$ cat config.mk
export PLATFORM = asap7
export DESIGN_NAME = mux8_rr_arbiter
export DESIGN_NICKNAME = d
export VERILOG_FILES = /design/src/rtl/mux8_rr_arbiter_pkg.sv /design/src/rtl/mux8_rr_arbiter_rr_pick.sv /design/src/rtl/mux8_rr_arbiter.sv
export SDC_FILE = /design/constraint.sdc
export NUM_CORES = 1
export LEC_CHECK = 0
export ABC_AREA = 1
export BUFFER_PORTS_ARGS = -buffer_cell BUFx4_ASAP7_75t_R
export CORE_MARGIN = 3
export CORE_UTILIZATION = 50
export CORNER = BC
export CTS_CLUSTER_DIAMETER = 15
export CTS_CLUSTER_SIZE = 10
export DETAILED_ROUTE_END_ITERATION = 8
export GPL_TIMING_DRIVEN = 0
export PLACE_DENSITY = 0.77
export RECOVER_POWER = 100
export SYNTH_ARGS = -nofsm -noshare
export SYNTH_HDL_FRONTEND = slang
export SYNTH_SLANG_ARGS = --single-unit
$ cat constraint.sdc
# times in ps, capacitances in fF
create_clock -name clk -period 620 [get_ports clk]
set_input_delay 124 -clock clk [delete_from_list [all_inputs] [get_ports clk]]
set_output_delay 124 -clock clk [all_outputs]
set_load 1 [all_outputs]
$ cat src/rtl/mux8_rr_arbiter_pkg.sv
// Shared types for the 8-way round-robin arbiter in front of the Mux8to1 selector.
// Contents: requester count, select width, request vector type, arbiter state enum.
// No ports; imported by rr_pick and mux8_rr_arbiter.
package arb_pkg;

    localparam int NUM_REQ = 8;
    localparam int SEL_W   = 3;

    typedef logic [NUM_REQ-1:0] req_vec_t;

    typedef enum logic {
        IDLE = 1'b0,
        BUSY = 1'b1
    } arb_state_t;

endpackage

$ cat src/rtl/mux8_rr_arbiter_rr_pick.sv
// Combinational rotating-priority picker: first set request at or after start_i, wrapping.
// Ports: req_i (request vector), start_i (first index searched) -> found_o, onehot_o, idx_o.
// Purely combinational, zero latency; no handshake.
module rr_pick
    import arb_pkg::*;
(
    input  req_vec_t         req_i,
    input  logic [SEL_W-1:0] start_i,
    output logic             found_o,
    output req_vec_t         onehot_o,
    output logic [SEL_W-1:0] idx_o
);

    logic [SEL_W-1:0] cand;

    always_comb begin
        found_o  = 1'b0;
        onehot_o = '0;
        idx_o    = '0;
        cand     = '0;
        for (int k = 0; k < NUM_REQ; k++) begin
            // SEL_W-bit addition wraps modulo NUM_REQ, giving the circular search order.
            cand = start_i + SEL_W'(k);
            if (!found_o && req_i[cand]) begin
                found_o        = 1'b1;
                onehot_o[cand] = 1'b1;
                idx_o          = cand;
            end
        end
    end

endmodule

$ cat src/rtl/mux8_rr_arbiter.sv
// Round-robin arbiter owning the Mux8to1 select, with valid/ready handshake to one consumer.
// Ports: clk, reset (sync, active-high), req, out_ready -> grant (one-hot), select, out_valid, xfer_count.
// Grant registered 1 cycle after request; held while out_ready is low; back-to-back on accept.
module mux8_rr_arbiter
    import arb_pkg::*;
#(
    parameter int CNT_W = 16
) (
    input  logic               clk,
    input  logic               reset,
    input  logic [NUM_REQ-1:0] req,
    input  logic               out_ready,
    output logic [NUM_REQ-1:0] grant,
    output logic [SEL_W-1:0]   select,
    output logic               out_valid,
    output logic [CNT_W-1:0]   xfer_count
);

    arb_state_t       state_q, state_d;
    req_vec_t         grant_q, grant_d;
    logic [SEL_W-1:0] select_q, select_d;
    logic             valid_q, valid_d;
    logic [SEL_W-1:0] last_q, last_d;
    logic [CNT_W-1:0] cnt_q, cnt_d;

    req_vec_t         pick_req;
    logic [SEL_W-1:0] pick_start;
    logic             pick_found;
    req_vec_t         pick_onehot;
    logic [SEL_W-1:0] pick_idx;

    // One picker serves both cases. While BUSY the only useful pick is the re-pick on
    // accept: the served requester is masked and the search starts just after it, which
    // equals the value last will take on this edge.
    always_comb begin
        if (state_q == BUSY) begin
            pick_req   = req & ~grant_q;
            pick_start = select_q + SEL_W'(1);
        end else begin
            pick_req   = req;
            pick_start = last_q + SEL_W'(1);
        end
    end

    rr_pick u_pick (
        .req_i    (pick_req),
        .start_i  (pick_start),
        .found_o  (pick_found),
        .onehot_o (pick_onehot),
        .idx_o    (pick_idx)
    );

    always_comb begin
        state_d  = state_q;
        grant_d  = grant_q;
        select_d = select_q;
        valid_d  = valid_q;
        last_d   = last_q;
        cnt_d    = cnt_q;
        case (state_q)
            IDLE: begin
                if (pick_found) begin
                    state_d  = BUSY;
                    grant_d  = pick_onehot;
                    select_d = pick_idx;
                    valid_d  = 1'b1;
                end
            end
            BUSY: begin
                // Without out_ready everything holds; req changes are deliberately ignored.
                if (out_ready) begin
                    last_d = select_q;
                    cnt_d  = cnt_q + CNT_W'(1);
                    if (pick_found) begin
                        grant_d  = pick_onehot;
                        select_d = pick_idx;
                    end else begin
                        // select keeps its value so the mux output stays stable while idle.
                        state_d = IDLE;
                        grant_d = '0;
                        valid_d = 1'b0;
                    end
                end
            end
            default: state_d = IDLE;
        endcase
    end

    always_ff @(posedge clk) begin
        if (reset) begin
            state_q  <= IDLE;
            grant_q  <= '0;
            select_q <= '0;
            valid_q  <= 1'b0;
            last_q   <= '1;     // index 7, so requester 0 is searched first after reset
            cnt_q    <= '0;
        end else begin
            state_q  <= state_d;
            grant_q  <= grant_d;
            select_q <= select_d;
            valid_q  <= valid_d;
            last_q   <= last_d;
            cnt_q    <= cnt_d;
        end
    end

    assign grant      = grant_q;
    assign select     = select_q;
    assign out_valid  = valid_q;
    assign xfer_count = cnt_q;

endmodule

# == After elaboration in Yosys (flattened, before gate mapping) ==
# Cells that the tools add are included.
# totals
reg_bits,32
input_bits,11
out_inout_bits,28
word_cells,142
# op_classes
add_sub_neg,10
order_cmp,16
eq_ne,3
mux,72
n_bitwise,10
n_reduce_logical,25
# op_table
cell,count
8-bit two-way mux,12
8-bit bitwise OR,7
3-bit two-way mux,11
"3-bit by 4-bit < comparator with 1-bit output, second input constant",8
1-bit two-way mux,29
1-bit binary-select mux with 3-bit select,8
1-bit demux with 3-bit select,8
"3-bit by 1-bit >= comparator with 1-bit output, second input constant",8
"16-bit by 1-bit adder with 16-bit output, second input constant",1
8-bit case mux with 2 select lines,1
1-bit logical AND,15
"3-bit adder, second input constant",4
"3-bit by 1-bit adder with 3-bit output, second input constant",3
8-bit bitwise AND,1
8-bit inverter,1
1-bit logical NOT,7
"3-bit by 2-bit adder with 3-bit output, second input constant",2
"2-bit inequality test, second input constant",3
3-bit case mux with 2 select lines,1
1-bit case mux with 2 select lines,2
2-bit AND reduction,2
3-bit AND reduction,1
1-bit inverter,1

# == Depth between registers and ports, before layout ==
# Gate-level depths: netlist (run 1).
# depth
ltp_word,30
ltp_mapped,19
ltp_nobuf,18

# == Cells and area by module ==
# Synthesis (run 1) repeated with hierarchy kept, for this count alone.
# hier_totals
hier_cells,483
area_unflattened_um2,54.442
# by_module_without_submodules
module,instances,cells_each,area_each_um2,seq_area_each_um2
rr_pick,1,279,29.554,0.000
mux8_rr_arbiter,1,204,24.888,9.331

# == Worst setup path before layout (run 1) ==
# OpenSTA, ideal clock, no wires.
# synth_timing
kind,in2reg
startpoint,input port req[3]
endpoint,"register grant_q[5], in the netlist grant[5]"
setup_time_ps,14.8
t_arrival_ps,373.3
t_required_ps,605.2
path_slack_ps,231.8
cell_stages,14
path_buffers,1
path_cell_list,OAI21x1 OAI21x1 AND2x2 NOR2x1 OAI21x1 NAND2x1 INVx2 NOR3x2 NAND3x2 NOR3x2 OAI21x1 BUFx6f OAI21x1 AOI21x1
# synth_via
elab_chain_len,29
word_cells_on_any_way,61
cone_classes,eq/ne (1); mux (37); bitwise (8); reduce/logical (15)
# synth_rtl
item,line,rtl
start: declaration,mux8_rr_arbiter.sv:11,"input logic [NUM_REQ-1:0] req,"
8-bit bitwise AND,mux8_rr_arbiter.sv:37,pick_req = req & ~grant_q;
8-bit two-way mux (*),mux8_rr_arbiter.sv:36,if (state_q == BUSY) begin
1-bit binary-select mux with 3-bit select,mux8_rr_arbiter_rr_pick.sv:24,if (!found_o && req_i[cand]) begin
1-bit two-way mux (not written as such),mux8_rr_arbiter_rr_pick.sv:24,
1-bit two-way mux,mux8_rr_arbiter_rr_pick.sv:24,
1-bit logical NOT,mux8_rr_arbiter_rr_pick.sv:24,
1-bit logical AND,mux8_rr_arbiter_rr_pick.sv:24,
1-bit two-way mux,mux8_rr_arbiter_rr_pick.sv:24,
[13 not listed],n/a,
1-bit logical AND,mux8_rr_arbiter_rr_pick.sv:24,
1-bit two-way mux,mux8_rr_arbiter_rr_pick.sv:24,
1-bit logical NOT,mux8_rr_arbiter_rr_pick.sv:24,
1-bit logical AND,mux8_rr_arbiter_rr_pick.sv:24,
8-bit two-way mux or 1-bit two-way mux (tied branches),mux8_rr_arbiter_rr_pick.sv:24,
8-bit two-way mux,mux8_rr_arbiter.sv:74,if (pick_found) begin
8-bit two-way mux,mux8_rr_arbiter.sv:71,if (out_ready) begin
8-bit case mux with 2 select lines,mux8_rr_arbiter.sv:60,case (state_q)
end signal: assignment,mux8_rr_arbiter.sv:99,grant_q <= grant_d;
end: declaration,mux8_rr_arbiter.sv:20,"req_vec_t grant_q, grant_d;"
# Every way passes the cells marked *; elsewhere a longest branch is shown, timed or not. The select of a mux whose other input is x is not followed.
# A chain may end at the register's enable or synchronous reset.

# == Final worst setup path (run 1) ==
# layout_timing
startpoint,register state_q
endpoint,"register grant_q[4], in the netlist grant[4]"
# layout_via
elab_chain_len,28
word_cells_on_any_way,110
cone_classes,add/sub (7); order compare (16); eq/ne (2); mux (54); bitwise (8); reduce/logical (23)
# layout_rtl
item,line,rtl
start: declaration,mux8_rr_arbiter.sv:19,"arb_state_t state_q, state_d;"
start signal: assignment,mux8_rr_arbiter.sv:98,state_q <= state_d;
branches (longest 28 deep; another with 3-bit by 4-bit < comparator with 1-bit output),n/a,
# Several ways; the timed one is not identified. The select of a mux whose other input is x is not followed.

==> impl_metrics.toml, run 1 <==
[pwr]
cellPowerDensity_nw_per_um2 = 7943
peakVddDrop_v = 0.003343
intPower_uw = 219.2
p_total_uw = 450.4
leakage_nw = 33.99
swShare_pct = 51.33
p_sw_uw = 231.2
seqPwrFrac_pct = 20.3
p_comb_share_pct = 63.3
p_clk_share_pct = 16.4

[clocking]
h-tree-depth = 2
clk_path_buf_depth = 2
clk_latency_ps = 38
cts-root-buf = "BUFx2"
cts_made_buffers = 5
cts_tree = "done"
cts_hold_buf = 0
cts-resized-gates = 0
cts_setup_buffers = 0
clk_pin_slew_worst_paths_ps = 25
cts_sinks = 32

[place]
io_buffers = 37
hpwl_microns = 902.4
placed_cells = 571
place_congestion = 0.5603

[route]
firstDrtPassIters = 3
routed_wl_microns = 1075
vias_per_cell = 6.468
drt-wirelength-per-cell_microns = 1.857
route.m3.wl_microns = 521
num_vias = 3745
antenna_left = 0
drt_iter0_drc = 28
wl_m4_microns = 67
drc = 0
m2Wirelength_microns = 476

[yosys]
ys_top_cells_by_count = "NAND2x1, NOR2x1, INVx1, OAI21x1, DFFHQNx1"
synthCells = 462
netlist_area_sq_um = 50.29
syn_area_per_cell_sq_um = 0.1088
synth_top_area_share_pct = 18.56
yosys-top-cells-area = "DFFHQNx1, OAI21x1, NAND2x1"
ys_seq_area_share_pct = 18.56
ys_seq_elements = 32
ys_warn_count = 1
synthFlopType = "DFFHQNx1"
async_flop_share_pct = 0
synth_nets = 473
synth_cell_type_count = 27
synth_top_cell_by_area = "DFFHQNx1"
synth.most_common_cell = "NAND2x1"

[sta]
drv_slew = 0
hold_violations = 0
tightest_slew_ps = 104.7
fin_crit_sh_pct = 80.56
fin_skew_ps = 3.348
max_freq_mhz = 2002
fin_crit_ps = 499.5
slew_headroom_pct = 67.30
fin_tns_setup_ps = 0
finalSetupViolations = 0
grt_setup_unrepaired = "false"

[floorplanning]
row_count = 36
die_h_microns = 16.03
io_pins = 39
dieArea_sq_um = 256.9
core_sq_um = 97.10
start_util_pct = 51.79
die_w_microns = 16.03

[global_route]
grt_use_total_pct = 4.965
grt-ovfl-total = 0
grt_max_degree = 12
grt_pass1_wl_microns = 1720
grt_pass1_vias = 3392

[worst_setup_path]
r2r_cells = 16
end_kind = "flop"
crit_arrival_ps = 527
critPathRequiredTime_ps = 648
path_cells = "BUFx2, BUFx2, OAI21x1, XOR2x2, INVx1, OAI21x1, NAND2x1, OAI21x1, BUFx2, NOR3x1, NAND3x1, NOR3x2, OAI21x1, BUFx2, OAI21x1, AOI21x1"
start_kind = "flop"
slowest_stage = "NAND3x1"
crit_type = "flop to flop"
cp_common_cell = "OAI21x1"
slowest_delay_ps = 61
cp_max_fo = 10

[hold_path]
holdPathStages = 1
worst_hold_path_type = "flop to flop"

[finish]
diodes = 0
nets = 517
finalNonFillerCells = 579
drive_above_1_share_pct = 19.13
area_growth_syn_to_layout_pct = 12.76
fin_util_pct = 58.39

[status]
status = "finished clean"

[flow_run]
drv_cap = 0
-- sequential cells by signal, indices dropped and copies added, names as in the netlist --
signal      flops
state_q         1
last_q          3
grant           8
xfer_count     16
out_valid       1
select          3
-- kinds of logic after synthesis --
| family | count (synthesis) | synth area share [%] |
|---|---|---|
| AOI/OAI and AO/OA | 110 | 24.76 |
| and+or+nand+nor | 233 | 46.51 |
| DFF | 32 | 18.56 |
| xor gates and xnor gates | 5 | 1.595 |
| buffers and inverters | 82 | 8.582 |
-- cells in the final DEF (no fill, tap or decap), types with 2 or more instances in the layout --
cell,Yosys,layout
BUFx4,0,37
NAND2x1,83,83
AND2x2,16,16
AND3x1,21,21
AO21x1,12,12
OAI21x1,63,63
INVx3,1,2
NOR2x1,73,73
OR4x1,2,2
NOR2x2,5,5
AOI21x1,27,27
OA21x2,6,6
XOR2x2,4,4
AO221x1,2,2
NAND3x1,10,11
NAND2x2,2,2
DFFHQNx1,32,32
INVx1,67,67
BUFx2,8,18
OR3x1,2,2
NOR3x1,14,15
-- stage by stage --
stage	worst slack, ps	cell area [sq um]	hold slack, ps
global route	98.84	56.70	42.72
finish	120.5	56.70	40.25
floorplan	231.8	50.29	37.99
global placement	189.6	56.16	39.47
CTS	212.6	57.27	40.89
detailed placement	187.6	56.16	39.51
-- per-layer routing --
layer	track usage, %	part of all wire [%]
M7	0	0
M6	0	0
M5	0.5941	0.84
M4	0.7651	6.2
M3	10.20	48
M2	12.10	44
-- power by group through the flow --
stage                     sequential, mW  combinational [mW]  clock [mW]
after floorplan                   0.0940               0.255           0
after global placement            0.0945               0.289           0
after detailed placement          0.0946               0.292           0
after CTS                         0.0914               0.292      0.0739
after global routing              0.0917               0.299      0.0759
final                             0.0913               0.285      0.0738
-- worst max-delay path: cells and delay by family, from the launching register on --
| kind | cells | cell delay (ps) |
|---|---|---|
| flops | 1 | 37 |
| simple gates | 4 | 142 |
| xor+xnor | 1 | 39 |
| compound gates | 6 | 112 |
| buf+inv | 5 | 145 |
-- worst paths after layout --
path         slack (ps)     startpoint             to
max                 120        state_q       grant[4]
min                  40  xfer_count[1]  xfer_count[1]
max reg2reg         120        state_q       grant[4]
min reg2reg          40  xfer_count[1]  xfer_count[1]
-- final cells by class --
class / count / area [sq um]
plain buffers: 13 / 0.9477
clock buffers: 7 / 1.035
inverters: 69 / 3.062
well taps: 72 / 2.100
flip-flops and latches: 32 / 9.331
repair buffers: 37 / 3.776
clock inverters: 1 / 0.07290
fillers: 556 / 40.40
multi-input cells: 348 / 36.38
(Power assumes the default switching activity.)
==> run 2, diff against run 1 <==
Clock period 620 ps to 500 ps, I/O delays scaled along.
==> run 2 against run 1 <==
Compared with the run above: clock power is 24% higher; sequential share of layout area fell by 0.080 points; critical path depth rose by 1; sequential power increased by 24%; die area stayed put; via count fell by 0.56%; total power is 25% higher; clock-buffer cell count did not move; routed wire length up 0.19%; sequential cell count unchanged; global-route usage is the same; largest cell class unchanged; highest routed layer unchanged.
==> impl_metrics.toml, run 2 (same netlist as run 1, synthesis figures left out) <==
[finish]
nets = 517
drive_above_1_share_pct = 19.33
final_cell_mix = "NAND2x1, NOR2x1, INVx1"
fin_util_pct = 58.68
layout_commonest_cell = "NAND2x1"
area_growth_syn_to_layout_pct = 13.31
diodes = 0
largest_reg_flops = 16

[route]
drt_iter0_drc = 32
num_vias = 3724
drt-wirelength-per-cell_microns = 1.860
firstDrtPassIters = 3
wl_m4_microns = 61
m2Wirelength_microns = 480
drc = 0
vias_per_cell = 6.432
antenna_left = 0
route.m3.wl_microns = 527
routed_wl_microns = 1077

[worst_setup_path]
cp_max_fo = 10
critPathRequiredTime_ps = 528
start_kind = "flop"
rr_startpoint = "state_q"
r2r_end = "grant[4]"
r2r_cells = 17
r2r_slack_ps = 62
crit_arrival_ps = 466
crit_type = "flop to flop"
end_kind = "flop"

[pwr]
leakage_nw = 34.36
peakVddDrop_v = 0.004139
p_clk_share_pct = 16.2
cellPowerDensity_nw_per_um2 = 9899
p_sw_uw = 290.0
p_comb_share_pct = 63.7
seqPwrFrac_pct = 20.1
swShare_pct = 51.41
intPower_uw = 274.0

[sta]
hold_violations = 0
fin_tns_setup_ps = 0
drv_slew = 0
grt_setup_unrepaired = "false"
max_freq_mhz = 2283
slew_headroom_pct = 73.03
fin_crit_ps = 438.1
finalSetupViolations = 0
setup_ws_ps = 61.89
fin_crit_sh_pct = 87.62
fin_skew_ps = 3.416
tightest_slew_ps = 86.30

[hold_path]
holdPathStages = 1
worst_hold_path_type = "flop to flop"
whs_endpoint = "xfer_count[1]"
hp-start = "xfer_count[1]"

[status]
status = "finished clean"

[global_route]
grt_use_total_pct = 4.965
grt-ovfl-total = 0
grt_pass1_vias = 3392
grt_pass1_wl_microns = 1720
grt_max_degree = 12

[clocking]
cts_hold_buf = 0
clk_latency_ps = 38
cts_tree = "done"
clk_path_buf_depth = 2
cts_setup_buffers = 0
clk_pin_slew_worst_paths_ps = 25
cts-root-buf = "BUFx2"
cts_sinks = 32
h-tree-depth = 2
cts-resized-gates = 0
cts_made_buffers = 5

[floorplanning]
row_count = 36
core_sq_um = 97.10
dieArea_sq_um = 256.9
io_pins = 39
die_h_microns = 16.03
start_util_pct = 51.79
die_w_microns = 16.03

[flow_run]
drv_cap = 0

[place]
hpwl_microns = 902.4
place_congestion = 0.5603
place_worst_setup_slack_ps = 91.64
io_buffers = 37
-- run 2: final cells by class --
type | count | area (sq um)
buffer | 13 | 1.094
clock buffer | 7 | 1.035
clock inverter | 1 | 0.07290
fill | 550 | 40.12
inverter | 69 | 3.062
multi-input combinational | 348 | 36.51
sequential | 32 | 9.331
tap | 72 | 2.100
timing repair buffer | 37 | 3.776
-- run 2: worst max-delay path: stages, from the launching register on --
cell and delay [ps]:
DFFHQNx1 38, BUFx2 23, BUFx2 31, BUFx2 35, OAI21x1 15, OAI21x1 10
AND2x2 21, NOR2x1 9, OAI21x1 11, NAND2x1 13, INVx2 26, NOR3x2 32
NAND3x2 36, NOR3x1 30, OAI21x1 36, BUFx6f 26, OAI21x1 11, AOI21x1 9
-- run 2: power by group through the flow --
| stage | clock [mW] | combinational [mW] | sequential [mW] |
|---|---|---|---|
| final | 0.0915 | 0.359 | 0.113 |
| after global routing | 0.0942 | 0.376 | 0.114 |
| after CTS | 0.0916 | 0.362 | 0.113 |
| after detailed placement | 0 | 0.362 | 0.117 |
| after global placement | 0 | 0.359 | 0.117 |
| after floorplan | 0 | 0.316 | 0.117 |
-- run 2: metal layers --
layer / track usage, % / part of all wire [%] / vias to the layer above
M3: 10.20 / 49 / 154
M2: 12.10 / 45 / 1992
M5: 0.5941 / 0.74 / 0
M1: - / - / 1557
M4: 0.7651 / 5.7 / 21
M6: 0 / 0 / 0
M7: 0 / 0 / -
-- run 2: how the worst max path moves through the flow --
stage                        from        to  cells past startpoint
after floorplan           state_q  grant[5]                     16
after global placement     req[3]  grant[5]                     15
after detailed placement   req[3]  grant[6]                     15
after CTS                 state_q  grant[4]                     16
after global routing      state_q  grant[4]                     17
final                     state_q  grant[4]                     17
-- run 2: per-stage QoR --
stage,power (mW),cells,instance area [sq um],hold WS [ps]
3_3_place_gp,0.4757,571,56.16,39.47
3_5_place_dp,0.4788,571,56.16,39.51
5_1_grt,0.5837,579,56.98,42.72
4_1_cts,0.5672,579,57.27,40.89
2_1_floorplan,0.4325,462,50.29,37.99
6_report,0.5640,579,56.98,40.25
==> run 3, diff against run 2 <==
Clock period 500 ps to 548 ps, I/O delays scaled along.
==> run 3 against run 2 <==
Compared with the run above: non-clock buffer count is the same; critical path depth unchanged; clock-buffer cell count did not move; combinational power decreased by 9.5%; worst hold slack barely moved; largest power group unchanged.
==> impl_metrics.toml, run 3 (same netlist as run 1, synthesis figures left out) <==
[status]
status = "finished clean"

[route]
antenna_left = 0
routed_wl_microns = 1077
drt-wirelength-per-cell_microns = 1.860
vias_per_cell = 6.475
wl_m4_microns = 67
m2Wirelength_microns = 477
num_vias = 3749
drc = 0
drt_iter0_drc = 28
route.m3.wl_microns = 523
firstDrtPassIters = 3

[floorplanning]
die_w_microns = 16.03
start_util_pct = 51.79
row_count = 36
die_h_microns = 16.03
core_sq_um = 97.10
io_pins = 39
dieArea_sq_um = 256.9

[clocking]
cts_made_buffers = 5
cts_setup_buffers = 0
cts_hold_buf = 0
cts-root-buf = "BUFx2"
cts-resized-gates = 0
clk_path_buf_depth = 2
h-tree-depth = 2
cts_tree = "done"
cts_sinks = 32
clk_latency_ps = 38
clk_pin_slew_worst_paths_ps = 25

[global_route]
grt-ovfl-total = 0
grt_pass1_vias = 3392
grt_pass1_wl_microns = 1720
grt_max_degree = 12
grt_use_total_pct = 4.965

[finish]
regArea_sq_um = 9.331
diodes = 0
layout_commonest_cell = "NAND2x1"
largest_reg_flops = 16
area_growth_syn_to_layout_pct = 13.05
nets = 517
drive_above_1_share_pct = 19.13
final_cell_mix = "NAND2x1, NOR2x1, INVx1"
multi_input_area_sq_um = 36.38
nFillCells = 555
finalNonFillerCells = 579

[sta]
drv_slew = 0
fin_tns_setup_ps = 0
slew_headroom_pct = 67.30
hold_violations = 0
finalSetupViolations = 0
fin_crit_sh_pct = 85.04
holdWs_ps = 40.25
fin_skew_ps = 3.311
tightest_slew_ps = 104.7
grt_setup_unrepaired = "false"
fin_crit_ps = 466.0
max_freq_mhz = 2146

[worst_setup_path]
cp_max_fo = 10
crit_type = "flop to flop"
start_kind = "flop"
cp_top_family = "simple AND/OR/NAND/NOR gates"
rr_startpoint = "state_q"
path_cells = "BUFx2, BUFx2, BUFx2, OAI21x1, OAI21x1, AND2x2, NOR2x1, OAI21x1, NAND2x1, INVx2, NOR3x1, NAND3x1, NOR3x2, OAI21x1, BUFx6f, OAI21x1, AOI21x1"
crit_arrival_ps = 494
end_kind = "flop"
r2r_end = "grant[4]"
r2r_cells = 17
critPathRequiredTime_ps = 576
r2r_slack_ps = 82
cp_num_buf_inv = 5
cp_common_cell = "OAI21x1"
slowest_stage = "NAND3x1"
slowest_delay_ps = 61

[pwr]
cellPowerDensity_nw_per_um2 = 9005
leakage_nw = 34.25
peakVddDrop_v = 0.003783

[hold_path]
whs_endpoint = "xfer_count[1]"
hp-start = "xfer_count[1]"
holdPathStages = 1
worst_hold_path_type = "flop to flop"

[place]
placed_cells = 571
place_congestion = 0.5603
io_buffers = 37
hpwl_microns = 902.4

[flow_run]
drv_cap = 0
-- run 3: area by class of cell --
class | instances | share of cell area, %
Sequential cell | 32 | 16.41
Tap cell | 72 | 3.693
Multi-Input combinational cell | 348 | 63.99
Inverter | 69 | 5.386
Clock buffer | 7 | 1.821
Buffer | 13 | 1.924
Clock inverter | 1 | 0.1282
Timing Repair Buffer | 37 | 6.643
-- run 3: worst register-to-register path: stages, from the launching register on --
cell and delay [ps]:
DFFHQNx1 38, BUFx2 23, BUFx2 32, BUFx2 36, OAI21x1 16, OAI21x1 11
AND2x2 21, NOR2x1 9, OAI21x1 11, NAND2x1 13, INVx2 25, NOR3x1 40
NAND3x1 62, NOR3x2 29, OAI21x1 36, BUFx6f 29, OAI21x1 15, AOI21x1 9
-- run 3: metrics by stage --
step,instance area (sq um),power [mW],worst slack [ps],util [%]
after CTS,57.27,0.5175,140.6,58.98
after global routing,56.85,0.5300,63.61,58.54
after detailed placement,56.16,0.4369,130.0,57.84
after floorplan,50.29,0.3946,174.2,-
after global placement,56.16,0.4341,132.0,57.84
final,56.85,0.5119,81.96,58.54
-- run 3: metal layers --
layer | up-vias | track usage, % | share of wire [%]
M7 | - | 0 | 0
M6 | 0 | 0 | 0
M5 | 0 | 0.5941 | 0.84
M4 | 23 | 0.7651 | 6.2
M3 | 152 | 10.20 | 49
M2 | 2016 | 12.10 | 44
M1 | 1558 | - | -
-- run 3: how the worst max path moves through the flow --
stage               slack, ps  startpoint       end  depth (start not counted)
global placement          132      req[3]  grant[5]                         15
CTS                       141     state_q  grant[4]                         16
global route               64     state_q  grant[4]                         17
detailed placement        130      req[3]  grant[6]                         15
floorplan                 174      req[3]  grant[5]                         14
finish                     82     state_q  grant[4]                         17
-- run 3: where the power goes --
| part | internal, mW | leakage (nW) | total [mW] | switching, mW |
|---|---|---|---|---|
| registers | 0.0983 | 5.13 | 0.103 | 0.00505 |
| logic | 0.102 | 28.2 | 0.325 | 0.223 |
| clock network | 0.0498 | 0.951 | 0.0835 | 0.0337 |
